--- src/rtl/sqrt_share_arbiter.sv ---
// sqrt_share_arbiter: round-robin front end that time-shares one iterative
// sqrt core among NUM_REQ operand producers. Each accepted operand is
// issued to the core, the result is held on a backpressured response port
// and tagged with the requester index. Zero operands bypass the core.
// Optional: define SQRT_WDOG_EN to add a WAIT-state watchdog that forces an
// all-ones result with rsp_err=1 after TIMEOUT cycles without sqrt_ready.
module sqrt_share_arbiter #(
  parameter int NUM_REQ = 4,
  parameter int DATA_W  = 32,
  parameter int ID_W    = 2,
  parameter int TIMEOUT = 64
) (
  input  logic                      clk,
  input  logic                      rst_n,
  input  logic [NUM_REQ-1:0]        req_valid,
  input  logic [NUM_REQ*DATA_W-1:0] req_data,
  output logic [NUM_REQ-1:0]        req_ready,
  output logic                      sqrt_start,
  output logic [DATA_W-1:0]         sqrt_input,
  input  logic [DATA_W-1:0]         sqrt_out,
  input  logic                      sqrt_ready,
  output logic                      rsp_valid,
  output logic [DATA_W-1:0]         rsp_data,
  output logic [ID_W-1:0]           rsp_id,
  input  logic                      rsp_ready,
  output logic                      rsp_err,
  output logic                      busy
);

  // Reject configurations the ID field cannot represent.
  if (NUM_REQ < 2 || (1 << ID_W) < NUM_REQ) begin : g_bad_cfg
    $error("sqrt_share_arbiter: need NUM_REQ>=2 and 2**ID_W >= NUM_REQ");
  end
  if (TIMEOUT < 1) begin : g_bad_timeout
    $error("sqrt_share_arbiter: TIMEOUT must be at least 1");
  end

  typedef enum logic [1:0] {IDLE, ISSUE, WAIT, HOLD} state_t;

  state_t              state_q, state_d;
  logic [ID_W-1:0]     rr_ptr_q, rr_ptr_d;
  logic [DATA_W-1:0]   op_q, op_d;
  logic [ID_W-1:0]     id_q, id_d;
  logic [DATA_W-1:0]   rsp_data_q, rsp_data_d;

`ifdef SQRT_WDOG_EN
  localparam int CNT_W = $clog2(TIMEOUT + 1);
  logic [CNT_W-1:0]    cnt_q, cnt_d;
  logic                rsp_err_q, rsp_err_d;
`endif

  logic                gnt_any;
  logic [NUM_REQ-1:0]  gnt_oh;
  logic [ID_W-1:0]     gnt_idx;
  logic [ID_W-1:0]     gnt_nxt;
  logic [DATA_W-1:0]   gnt_data;

  // Scan requesters starting at rr_ptr, wrapping modulo NUM_REQ; first hit wins.
  always_comb begin
    int idx;
    logic [NUM_REQ-1:0] vshift;
    gnt_any  = 1'b0;
    gnt_oh   = '0;
    gnt_idx  = '0;
    gnt_nxt  = '0;
    gnt_data = '0;
    idx      = 0;
    vshift   = '0;
    for (int k = 0; k < NUM_REQ; k++) begin
      idx = int'(rr_ptr_q) + k;
      if (idx >= NUM_REQ) idx = idx - NUM_REQ;
      vshift = req_valid >> idx;
      if (!gnt_any && vshift[0]) begin
        gnt_any  = 1'b1;
        gnt_oh   = NUM_REQ'(1) << idx;
        gnt_idx  = ID_W'(idx);
        gnt_nxt  = (idx + 1 >= NUM_REQ) ? '0 : ID_W'(idx + 1);
        gnt_data = DATA_W'(req_data >> (idx * DATA_W));
      end
    end
  end

  // Next-state logic: accept in IDLE, pulse start in ISSUE, capture in WAIT,
  // hold the response until the downstream takes it.
  always_comb begin
    state_d    = state_q;
    rr_ptr_d   = rr_ptr_q;
    op_d       = op_q;
    id_d       = id_q;
    rsp_data_d = rsp_data_q;
`ifdef SQRT_WDOG_EN
    cnt_d      = cnt_q;
    rsp_err_d  = rsp_err_q;
`endif
    unique case (state_q)
      IDLE: begin
        if (gnt_any) begin
          op_d     = gnt_data;
          id_d     = gnt_idx;
          rr_ptr_d = gnt_nxt;
`ifdef SQRT_WDOG_EN
          rsp_err_d = 1'b0;
`endif
          if (gnt_data == '0) begin
            // sqrt(0)=0: skip the core entirely
            rsp_data_d = '0;
            state_d    = HOLD;
          end else begin
            state_d = ISSUE;
          end
        end
      end
      ISSUE: begin
        // any sqrt_ready here belongs to nothing we issued; ignore it
        state_d = WAIT;
`ifdef SQRT_WDOG_EN
        cnt_d = '0;
`endif
      end
      WAIT: begin
        if (sqrt_ready) begin
          rsp_data_d = sqrt_out;
          state_d    = HOLD;
`ifdef SQRT_WDOG_EN
          rsp_err_d  = 1'b0;
        end else if (cnt_q == CNT_W'(TIMEOUT - 1)) begin
          rsp_data_d = '1;
          rsp_err_d  = 1'b1;
          state_d    = HOLD;
        end else begin
          cnt_d = cnt_q + CNT_W'(1);
`endif
        end
      end
      HOLD: begin
        if (rsp_ready) state_d = IDLE;
      end
      default: state_d = IDLE;
    endcase
  end

  // State and datapath registers with synchronous active-low reset.
  always_ff @(posedge clk) begin
    if (!rst_n) begin
      state_q    <= IDLE;
      rr_ptr_q   <= '0;
      op_q       <= '0;
      id_q       <= '0;
      rsp_data_q <= '0;
`ifdef SQRT_WDOG_EN
      cnt_q      <= '0;
      rsp_err_q  <= 1'b0;
`endif
    end else begin
      state_q    <= state_d;
      rr_ptr_q   <= rr_ptr_d;
      op_q       <= op_d;
      id_q       <= id_d;
      rsp_data_q <= rsp_data_d;
`ifdef SQRT_WDOG_EN
      cnt_q      <= cnt_d;
      rsp_err_q  <= rsp_err_d;
`endif
    end
  end

  // Output decode; req_ready is suppressed while reset is asserted.
  always_comb begin
    req_ready  = (state_q == IDLE && rst_n) ? gnt_oh : '0;
    sqrt_start = (state_q == ISSUE);
    sqrt_input = op_q;
    rsp_valid  = (state_q == HOLD);
    rsp_data   = rsp_data_q;
    rsp_id     = id_q;
    busy       = (state_q != IDLE);
`ifdef SQRT_WDOG_EN
    rsp_err    = rsp_err_q;
`else
    rsp_err    = 1'b0;
`endif
  end

endmodule
--- config.mk ---
export PLATFORM = ihp-sg13g2
export DESIGN_NAME = sqrt_share_arbiter
export DESIGN_NICKNAME = d
export VERILOG_FILES = /design/src/rtl/sqrt_share_arbiter.sv
export SDC_FILE = /design/constraint.sdc
export NUM_CORES = 1
export LEC_CHECK = 0
export BUFFER_PORTS_ARGS = -buffer_cell sg13g2_buf_2
export CAP_MARGIN = 20
export CORE_MARGIN = 20
export CORE_UTILIZATION = 48
export DETAILED_ROUTE_END_ITERATION = 7
export PLACE_DENSITY_LB_ADDON = 0.1
export SKIP_LAST_GASP = 1
export SYNTH_ARGS = -nofsm -noshare
export SYNTH_HDL_FRONTEND = slang
export SYNTH_SLANG_ARGS = --single-unit
--- constraint.sdc ---
create_clock -name clk -period 2.2 [get_ports clk]
set_input_delay 0.44 -clock clk [delete_from_list [all_inputs] [get_ports clk]]
set_output_delay 0.44 -clock clk [all_outputs]
set_load 0.01 [all_outputs]
==> out/metrics.cfg, run 1 <==
[yosys]
ys_seq_area_share_pct=31.9
synth.distinct_cells=33
synth.ff_latch_count=70
ys_warn_count=1
syn_area_um2=10800
avgSynthCellArea_um2=14.0
synth_cells=770

[timing]
setup_violations=0
fin_crit_sh_pct=97.4
grt_setup_unrepaired=yes
max_freq_mhz=467
timing.hold.ws_ns=0.297
worst_pin_slew_ns=0.487
finalMaxSlewViolations=0
finClkSkew_ns=0.00349
fanout_violations=1
final.setup.worst_slack_ns=0.0578
maxSlewHeadroom_pct=80.6
hold_violations=0
final.min_clock_period_ns=2.14

[floorplan]
row_count=38
initial_utilization_pct=50.2
dieArea_um2=36000
core_region_area_um2=21400
nWellTaps=0
dieWidth_um=190
num_io_pins=242
die_h_um=190

[cts]
cts.sinks=70
cts_made_buffers=17
cts_hold_repair.buffers=0
clockBufferDepth=2
h-tree-depth=4
cts.clk_slew.worst_paths_ns=0.03
tritoncts=done
cts_root_buf=buf_8
insertion_delay_ns=0.29

[status]
violations=fanout limit
status=complete, but fails checks

[drt]
avgRoutedWirePerCell_um=28.1
routed_via_density=6.18
drc=0
vias=7747
wirelength_mm=35.2
drt_iter0_markers=548
postRouteAntennaNets=0
drt-pass1-iter-count=5

[worst_setup_path]
cp-start-kind=primary input
crit_fanout=7
critical_path_arrival_ns=2.30
criticalPathCategory=primary input to flip-flop
timing.rr.start=rr_ptr_q[0]
rrSetupSlack_ns=0.06
rr_worst_depth=21
crit_path_end_kind=flip-flop
worstPathRequired_ns=2.36
r2r_end=sqrt_input[20]

[cells_and_area]
regArea_um2=3430
drive_above_1_share_pct=25.4
stdcell_area_um2=15400
fin_nets=1413
utilization_pct=71.7
layout_common_cells=268 x buf_2, 184 x buf_1, 94 x o21ai_1, 70 x tiehi
syn2layout_area_growth_pct=43.0
fillers=1116
multi_input_area_um2=6350
insertedDiodeCount=0
final_common_cell=buf_2

[global_routing]
grt_start_max_net_pins=17
grt_pass1_wl_mm=51.5
grt.overflow.total=0
antenna_found_initial=0
first_global_vias=7349
grt_use_total_pct=12.6

[power]
combPwrFrac_pct=29.5
power_frac_seq_pct=39.6
ir_worst_vdd_uv=11700
p_total_mw=5.07
p_clk_share_pct=30.9
swShare_pct=26.3
switchingPower_mw=1.33
leakagePower_nw=477
powerDensity_nw_per_um2=329
intPower_mw=3.73

[hold_path]
hp-start=sqrt_input[13]
hold_depth=2
hp-class=flip-flop to flip-flop
whs_endpoint=sqrt_input[13]

[placement]
place_congestion=0.609
io_buffers=240
pre_cts_slack_ns=-0.229
place_area_um2=14300
hpwl_mm=29.2

[run]
drv_cap=0

==> stage by stage <==
| stage | std cells | TNS (ns) |
|---|---|---|
| 5_1_grt | 1253 | -0.0742 |
| 4_1_cts | 1225 | 0 |
| 6_report | 1253 | 0 |
| 2_1_floorplan | 839 | 0 |
| 3_5_place_dp | 1197 | -6.13 |
| 3_3_place_gp | 1197 | -6.04 |
==> power groups by stage <==
stage                     combinational (mW)  sequential [mW]  clock, mW
after floorplan                        0.797             2.02          0
after global placement                  1.41             2.01          0
after detailed placement                1.42             2.02          0
after CTS                               1.43             2.00       1.59
after global routing                    1.63             2.02       1.64
final                                   1.50             2.01       1.57
==> metal layers <==
metal,share of wire [%],routed length (um),track usage (%)
Metal2,49,17400,31.1
Metal3,45,15700,20.0
Metal4,5.8,2040,0.581
Metal5,0.13,45,0
==> state kept, by name (all words and copies together), names as in the netlist <==
name        count
rsp_data       32
sqrt_input     32
rr_ptr_q        2
rsp_id          2
state_q         2
==> repair_timing <==
action,4_1_cts,5_1_grt
setup endpoints to repair,3,32
pin swaps,1,13
setup buffers,1,28
gates resized for setup,2,21
==> cell usage after synthesis <==
cell | number | area (um2)
nand3_1 | 53 | 481
buf_2 | 17 | 154
nand2b_1 | 2 | 18.1
a22oi_1 | 69 | 749
mux2_1 | 39 | 708
inv_1 | 15 | 81.6
buf_16 | 2 | 90.7
nor4_1 | 14 | 152
buf_4 | 6 | 87.1
nor4_2 | 1 | 21.8
or2_1 | 4 | 36.3
nor3_1 | 17 | 154
and3_1 | 12 | 152
nor2_1 | 34 | 247
a21o_1 | 45 | 572
nor2b_1 | 17 | 154
dfrbpq_1 | 70 | 3430
and2_1 | 33 | 299
buf_8 | 8 | 189
tiehi | 1 | 7.26
o21ai_1 | 94 | 853
nor3_2 | 1 | 16.3
a221oi_1 | 41 | 595
nand2_1 | 29 | 210
a21oi_1 | 70 | 635
nor2_2 | 2 | 21.8
nand4_1 | 8 | 87.1
nand2_2 | 1 | 10.9
nand3b_1 | 5 | 63.5
buf_1 | 53 | 385
and4_1 | 3 | 43.5
or4_1 | 3 | 43.5
tielo | 1 | 7.26
==> worst max path at each step <==
stage | cells past startpoint | end | from | slack (ns)
floorplan | 13 | rsp_data[10] | req_valid[3] | 0.02
global placement | 14 | rsp_data[31] | req_valid[0] | -0.22
finish | 21 | sqrt_input[20] | req_valid[1] | 0.06
detailed placement | 14 | rsp_data[17] | req_valid[3] | -0.23
global route | 21 | sqrt_input[20] | rr_ptr_q[0] | -0.07
CTS | 13 | rsp_data[17] | rr_ptr_q[0] | 0.02
==> area by class of cell <==
cell class / count / share of cell area (%)
tie: 71 / 3.35
clock buffer: 17 / 4.87
inverter: 15 / 0.543
sequential: 70 / 22.3
multi-input combinational: 597 / 41.3
clock inverter: 10 / 0.354
timing repair buffer: 473 / 27.3
==> kinds of logic (layout without fill, tap and decap cells) <==
logic type | count (synthesis) | after routing | synth area share [%]
AO/OA/AOI/OAI | 319 | 319 | 31.6
AND/OR/NAND/NOR | 239 | 239 | 20.6
flip-flops | 70 | 70 | 31.9
other | 2 | 71 | 0.135
buffers and inverters | 101 | 515 | 9.18
multiplexers | 39 | 39 | 6.58
==> worst max-delay path, cell delays in order <==
cell and delay (ns):
buf_2 0.11, buf_1 0.15, nand3_1 0.20, buf_1 0.13
a221oi_1 0.17, a221oi_1 0.09, buf_1 0.11, buf_1 0.08
buf_1 0.07, buf_1 0.06, buf_1 0.06, buf_1 0.06
buf_1 0.06, buf_1 0.06, buf_1 0.06, buf_1 0.06
buf_1 0.06, buf_1 0.07, buf_1 0.06, buf_1 0.07
a21oi_1 0.07
Power figures use the tool's default switching activity.
==> inputs of run 2 (changes only) <==
--- a/config.mk
+++ b/config.mk
@@ -11,6 +11,7 @@
 export CORE_UTILIZATION = 48
 export DETAILED_ROUTE_END_ITERATION = 7
 export PLACE_DENSITY_LB_ADDON = 0.1
+export RECOVER_POWER = 50
 export SKIP_LAST_GASP = 1
 export SYNTH_ARGS = -nofsm -noshare
 export SYNTH_HDL_FRONTEND = slang
==> run 2 against run 1 <==
Compared with the run above:
- cell count unchanged
- via count down 0.36%
- design area down 0.78%
- die area unchanged
- first-iteration DRC count up 7.7%
- clock skew about the same
- combinational power about the same
- flip-flop and latch count unchanged
- the flow still finishes with violations (fanout limit)
- sequential power about the same
- core utilization down 0.56 points
- clock power about the same
==> out/metrics.cfg, run 2 (synthesized netlist as in run 1, its figures left out) <==
[worst_setup_path]
crit_path_end_kind=flip-flop
cp-start-kind=primary input
r2r_end=sqrt_input[20]
endpoint=sqrt_input[20]
critical_path.slowest_cell=nand3_1
criticalPathCategory=primary input to flip-flop
rrSetupSlack_ns=0.06  ; about the same
crit_fanout=7  ; unchanged
timing.rr.start=rr_ptr_q[0]
rr_worst_depth=21  ; unchanged
critical_path_arrival_ns=2.30  ; about the same
worstPathRequired_ns=2.36  ; about the same
startpoint=req_valid[1]
cpPeakStageDelay_ns=0.20  ; about the same
path_common_cell=buf_1
path_cells=buf_2, buf_1, nand3_1, buf_1, a221oi_1, a221oi_1, buf_1, buf_1, buf_1, buf_1, buf_1, buf_1, buf_1, buf_1, buf_1, buf_1, buf_1, buf_1, buf_1, buf_1, a21oi_1

[timing]
finalMaxSlewViolations=0  ; unchanged
fin_tns_setup_ns=0  ; unchanged
hold_violations=0  ; unchanged
final.min_clock_period_ns=2.14  ; -0.00445 ns
fin_crit_sh_pct=97.2  ; -0.20 points
worst_pin_slew_ns=0.464  ; -0.0225 ns
final.setup.worst_slack_ns=0.0622  ; +0.00445 ns
setup_violations=0  ; unchanged
timing.hold.ws_ns=0.297  ; -0.000454 ns
grt_setup_unrepaired=yes
maxSlewHeadroom_pct=81.5  ; +0.90 points
fanout_violations=1  ; unchanged
finClkSkew_ns=0.00320  ; -0.000294 ns
max_freq_mhz=468  ; +0.21%

[status]
status=complete, but fails checks
violations=fanout limit

[cells_and_area]
fin_nets=1413  ; unchanged
drive_above_1_share_pct=20.1  ; -5.3 points
syn2layout_area_growth_pct=41.9
layout_common_cells=250 x buf_1, 202 x buf_2, 94 x o21ai_1, 70 x tiehi
insertedDiodeCount=0  ; unchanged
final_common_cell=buf_1
stdcell_area_um2=15300  ; -0.78%

[floorplan]
dieArea_um2=36000  ; unchanged
die_h_um=190  ; unchanged
core_region_area_um2=21400  ; unchanged
initial_utilization_pct=50.2  ; unchanged
row_count=38  ; unchanged
dieWidth_um=190  ; unchanged
nWellTaps=0  ; unchanged
num_io_pins=242  ; unchanged

[drt]
vias=7719  ; -0.36%
metal4WireLength_mm=2.12  ; +4.0%
wirelength_mm=35.0  ; -0.59%
drc=0  ; unchanged
routed_via_density=6.16  ; -0.36%
wl_metal3_mm=15.5  ; -1.8%
avgRoutedWirePerCell_um=28.0  ; -0.59%
postRouteAntennaNets=0  ; unchanged
drt-metal2-wl_mm=17.2  ; -1.0%
drt_iter0_markers=590  ; +7.7%
drt-pass1-iter-count=4  ; -1

[placement]
place_area_um2=14300  ; unchanged
pre_cts_slack_ns=-0.229  ; unchanged
io_buffers=240  ; unchanged
place_congestion=0.609  ; unchanged
hpwl_mm=29.2  ; unchanged

[run]
drv_cap=0  ; unchanged

[power]
powerDensity_nw_per_um2=330  ; +0.15%
ir_worst_vdd_uv=11900  ; +1.8%
leakagePower_nw=475  ; -0.58%

[cts]
h-tree-depth=4  ; unchanged
cts.sinks=70  ; unchanged
cts.clk_slew.worst_paths_ns=0.03  ; about the same
tritoncts=done
cts_hold_repair.buffers=0  ; unchanged
cts_made_buffers=17  ; unchanged
insertion_delay_ns=0.29  ; about the same
cts_root_buf=buf_8
clockBufferDepth=2  ; unchanged

[global_routing]
first_global_vias=7349  ; unchanged
grt_use_total_pct=12.6  ; unchanged
grt.overflow.total=0  ; unchanged
antenna_found_initial=0  ; unchanged
grt_pass1_wl_mm=51.5  ; unchanged
grt_start_max_net_pins=17  ; unchanged

[hold_path]
hp-class=flip-flop to flip-flop

-- run 2: repair_timing --
item | 4_1_cts | 5_1_grt
resized for setup | 2 | 21
setup endpoints to repair | 3 | 32
gates cloned | 0 | 0
pin swaps | 1 | 13
setup buffers | 1 | 28
-- run 2: layout make-up --
class	instances	area, um2
Clock buffer	17	749
Tie cell	71	515
Fill cell	1148	6180
Clock inverter	10	54.4
Inverter	15	83.5
Multi-Input combinational cell	597	6350
Timing Repair Buffer	473	4080
Sequential cell	70	3430
-- run 2: metrics by stage --
stage | total power [mW] | cells | utilization [%]
after detailed placement | 3.44 | 1197 | 66.5
after CTS | 5.02 | 1225 | 70.4
after global placement | 3.42 | 1197 | 66.5
after global routing | 5.26 | 1253 | 71.2
after floorplan | 2.82 | 839 | -
final | 5.04 | 1253 | 71.2
-- run 2: worst min-delay path by stage --
stage	start	endpoint	cells after the start
2_1_floorplan	sqrt_input[13]	sqrt_input[13]	2
3_3_place_gp	sqrt_input[13]	sqrt_input[13]	2
3_5_place_dp	sqrt_input[13]	sqrt_input[13]	2
4_1_cts	rsp_ready	state_q[1]	2
5_1_grt	rsp_ready	state_q[1]	2
6_report	sqrt_input[13]	sqrt_input[13]	2
-- run 2: critical path, delay by kind of cell --
family	cells	cell delay [ns]
buffers and inverters	17	1.33
and+or+nand+nor	1	0.20
AOI/OAI and AO/OA	3	0.32
-- run 2: per-layer routing --
layer | global-route usage (%) | vias to the layer above | share of wire (%)
Metal5 | 0 | - | 0.62
Metal4 | 0.581 | 16 | 6.1
Metal3 | 20.0 | 388 | 44
Metal2 | 31.1 | 3464 | 49
Metal1 | - | 3851 | -
-- run 2: where the power goes --
group	total, mW	internal [mW]	switching [mW]
Combinational	1.47	0.671	0.797
Clock	1.57	1.10	0.467
Sequential	2.00	1.94	0.0664
==> inputs of run 3 (changes only) <==
==> constraint.sdc (replaced) <==
create_clock -name clk -period 2.2 [get_ports clk]
set_input_delay 0 -clock clk [delete_from_list [all_inputs] [get_ports clk]]
set_output_delay 0 -clock clk [all_outputs]
set_load 0.01 [all_outputs]
==> run 3 against run 2 <==
Compared with the run above:
- the run still ends with fanout limit unresolved
- routed wire length is 4.0% higher
- die area stayed put
- cell count is 2.0% lower
- combinational power hardly changed
- total power hardly changed
- non-clock buffer count is 25 lower
- first-iteration DRC count is 36% higher
- flip-flop and latch count stayed put
- register-to-register slack hardly changed
- largest cell class unchanged
- largest power group unchanged
- highest routed layer unchanged
==> out/metrics.cfg, run 3 (synthesized netlist as in run 1, its figures left out) <==
[power]
intPower_mw=3.69  ; -0.33%
p_clk_share_pct=31.2  ; about the same
switchingPower_mw=1.34  ; +0.78%
power_frac_seq_pct=39.7  ; about the same
combPwrFrac_pct=29.0  ; -0.2 points
ir_worst_vdd_uv=14900  ; +25%
p_total_mw=5.03  ; about the same
leakagePower_nw=487  ; +2.7%
swShare_pct=26.6  ; +0.22 points
powerDensity_nw_per_um2=328  ; -0.72%

[cells_and_area]
insertedDiodeCount=0  ; unchanged
utilization_pct=71.7  ; +0.49 points
final_common_cell=buf_1
syn2layout_area_growth_pct=42.9
drive_above_1_share_pct=20.4  ; +0.25 points
layout_common_cells=199 x buf_1, 197 x buf_2, 94 x o21ai_1, 70 x tiehi, 69 x a22oi_1
fin_nets=1388  ; -1.8%

[run]
drv_cap=0  ; unchanged

[cts]
h-tree-depth=4  ; unchanged
cts_made_buffers=17  ; unchanged
cts.sinks=70  ; unchanged
tritoncts=done
insertion_delay_ns=0.30  ; about the same
cts.clk_slew.worst_paths_ns=0.03  ; about the same
cts_root_buf=buf_8
clockBufferDepth=2  ; unchanged

[timing]
finClkSkew_ns=0.00686  ; +0.00366 ns
setup_violations=0  ; unchanged
hold_violations=0  ; unchanged
max_freq_mhz=470  ; +0.50%
fin_crit_sh_pct=96.7  ; -0.48 points
worst_pin_slew_ns=0.395  ; -0.0696 ns
fanout_violations=1  ; unchanged
finalMaxSlewViolations=0  ; unchanged
grt_setup_unrepaired=yes
maxSlewHeadroom_pct=84.3  ; +2.8 points
timing.hold.ws_ns=0.0277  ; -0.269 ns
final.min_clock_period_ns=2.13  ; -0.0106 ns

[worst_setup_path]
critical_path_arrival_ns=2.30  ; about the same
cp-start-kind=flip-flop
rrSetupSlack_ns=0.07  ; about the same
crit_fanout=8  ; +1
rr_worst_depth=16  ; -24%
criticalPathCategory=flip-flop to flip-flop
crit_path_end_kind=flip-flop
worstPathRequired_ns=2.37  ; about the same

[floorplan]
core_region_area_um2=21400  ; unchanged
nWellTaps=0  ; unchanged
dieWidth_um=190  ; unchanged
die_h_um=190  ; unchanged
initial_utilization_pct=50.2  ; unchanged
num_io_pins=242  ; unchanged
dieArea_um2=36000  ; unchanged
row_count=38  ; unchanged

[status]
status=complete, but fails checks
violations=fanout limit

[placement]
hpwl_mm=29.0  ; -0.77%
place_congestion=0.604  ; -0.76%
io_buffers=240  ; unchanged

[drt]
drc=0  ; unchanged
postRouteAntennaNets=0  ; unchanged
drt-pass1-iter-count=5  ; +1
drt_iter0_markers=805  ; +36%
avgRoutedWirePerCell_um=29.7  ; +6.1%
wirelength_mm=36.4  ; +4.0%
vias=7784  ; +0.84%
routed_via_density=6.34  ; +2.9%

[global_routing]
grt_pass1_wl_mm=53.6  ; +4.0%
antenna_found_initial=0  ; unchanged
grt_start_max_net_pins=17  ; unchanged
grt.overflow.total=0  ; unchanged
first_global_vias=7488  ; +1.9%
grt_use_total_pct=13.1  ; +0.51 points

[hold_path]
hp-class=primary input to flip-flop
hold_depth=4  ; +2

-- run 3: path summary, 6_finish.rpt --
check / to / start
hold / removal: sqrt_input[23] / req_data[87]
setup / recovery: rsp_data[18] / rr_ptr_q[0]
hold reg to reg: sqrt_input[24] / sqrt_input[24]
setup reg to reg: rsp_data[18] / rr_ptr_q[0]
-- run 3: area by class of cell --
type	count	area, um2
multi-input combinational	597	6380
fill	1069	6070
timing repair buffer	448	4160
sequential	70	3430
clock buffer	17	749
tie	71	515
inverter	15	83.5
clock inverter	10	54.4
-- run 3: metal layers --
metal,wire length [um],GRT usage [%],vias to the layer above,part of all wire [%]
Metal1,-,-,3799,-
Metal2,18400,33.9,3587,51
Metal3,15600,19.7,394,43
Metal4,2300,0.495,4,6.3
Metal5,66,0,-,0.18
-- run 3: power groups by stage --
stage | sequential, mW | combinational, mW | clock (mW)
after floorplan | 2.02 | 0.797 | 0
after global placement | 2.01 | 1.34 | 0
after detailed placement | 2.01 | 1.35 | 0
after CTS | 2.00 | 1.42 | 1.59
after global routing | 2.01 | 1.60 | 1.65
final | 2.00 | 1.46 | 1.57
-- run 3: what timing repair did --
item / CTS / global route
hold endpoints to repair: 34 / 0
resized for setup: 7 / 28
pin swaps: 5 / 25
setup endpoints to repair: 23 / 34
hold buffers: 34 / 0
setup buffers: 17 / 23
-- run 3: per-stage QoR --
stage,cells,setup TNS (ns),cell area [um2],worst slack [ns]
finish,1228,0,15400,0.0728
global route,1228,-0.211,15400,-0.0378
CTS,1208,0,15200,0.00499
detailed placement,1130,-0.418,13700,-0.0436
global placement,1130,-0.915,13700,-0.0512
floorplan,839,0,11300,0.253
-- run 3: critical path: stages (launching register included) --
cell and delay [ns]:
dfrbpq_2 0.22, buf_8 0.09, and2_1 0.07, o21ai_1 0.05
buf_2 0.13, nand2_2 0.07, buf_4 0.10, buf_4 0.10
buf_2 0.11, a221oi_1 0.13, a21o_1 0.12, nand4_1 0.15
or4_1 0.26, nor3_2 0.12, buf_8 0.12, buf_1 0.09
o21ai_1 0.07
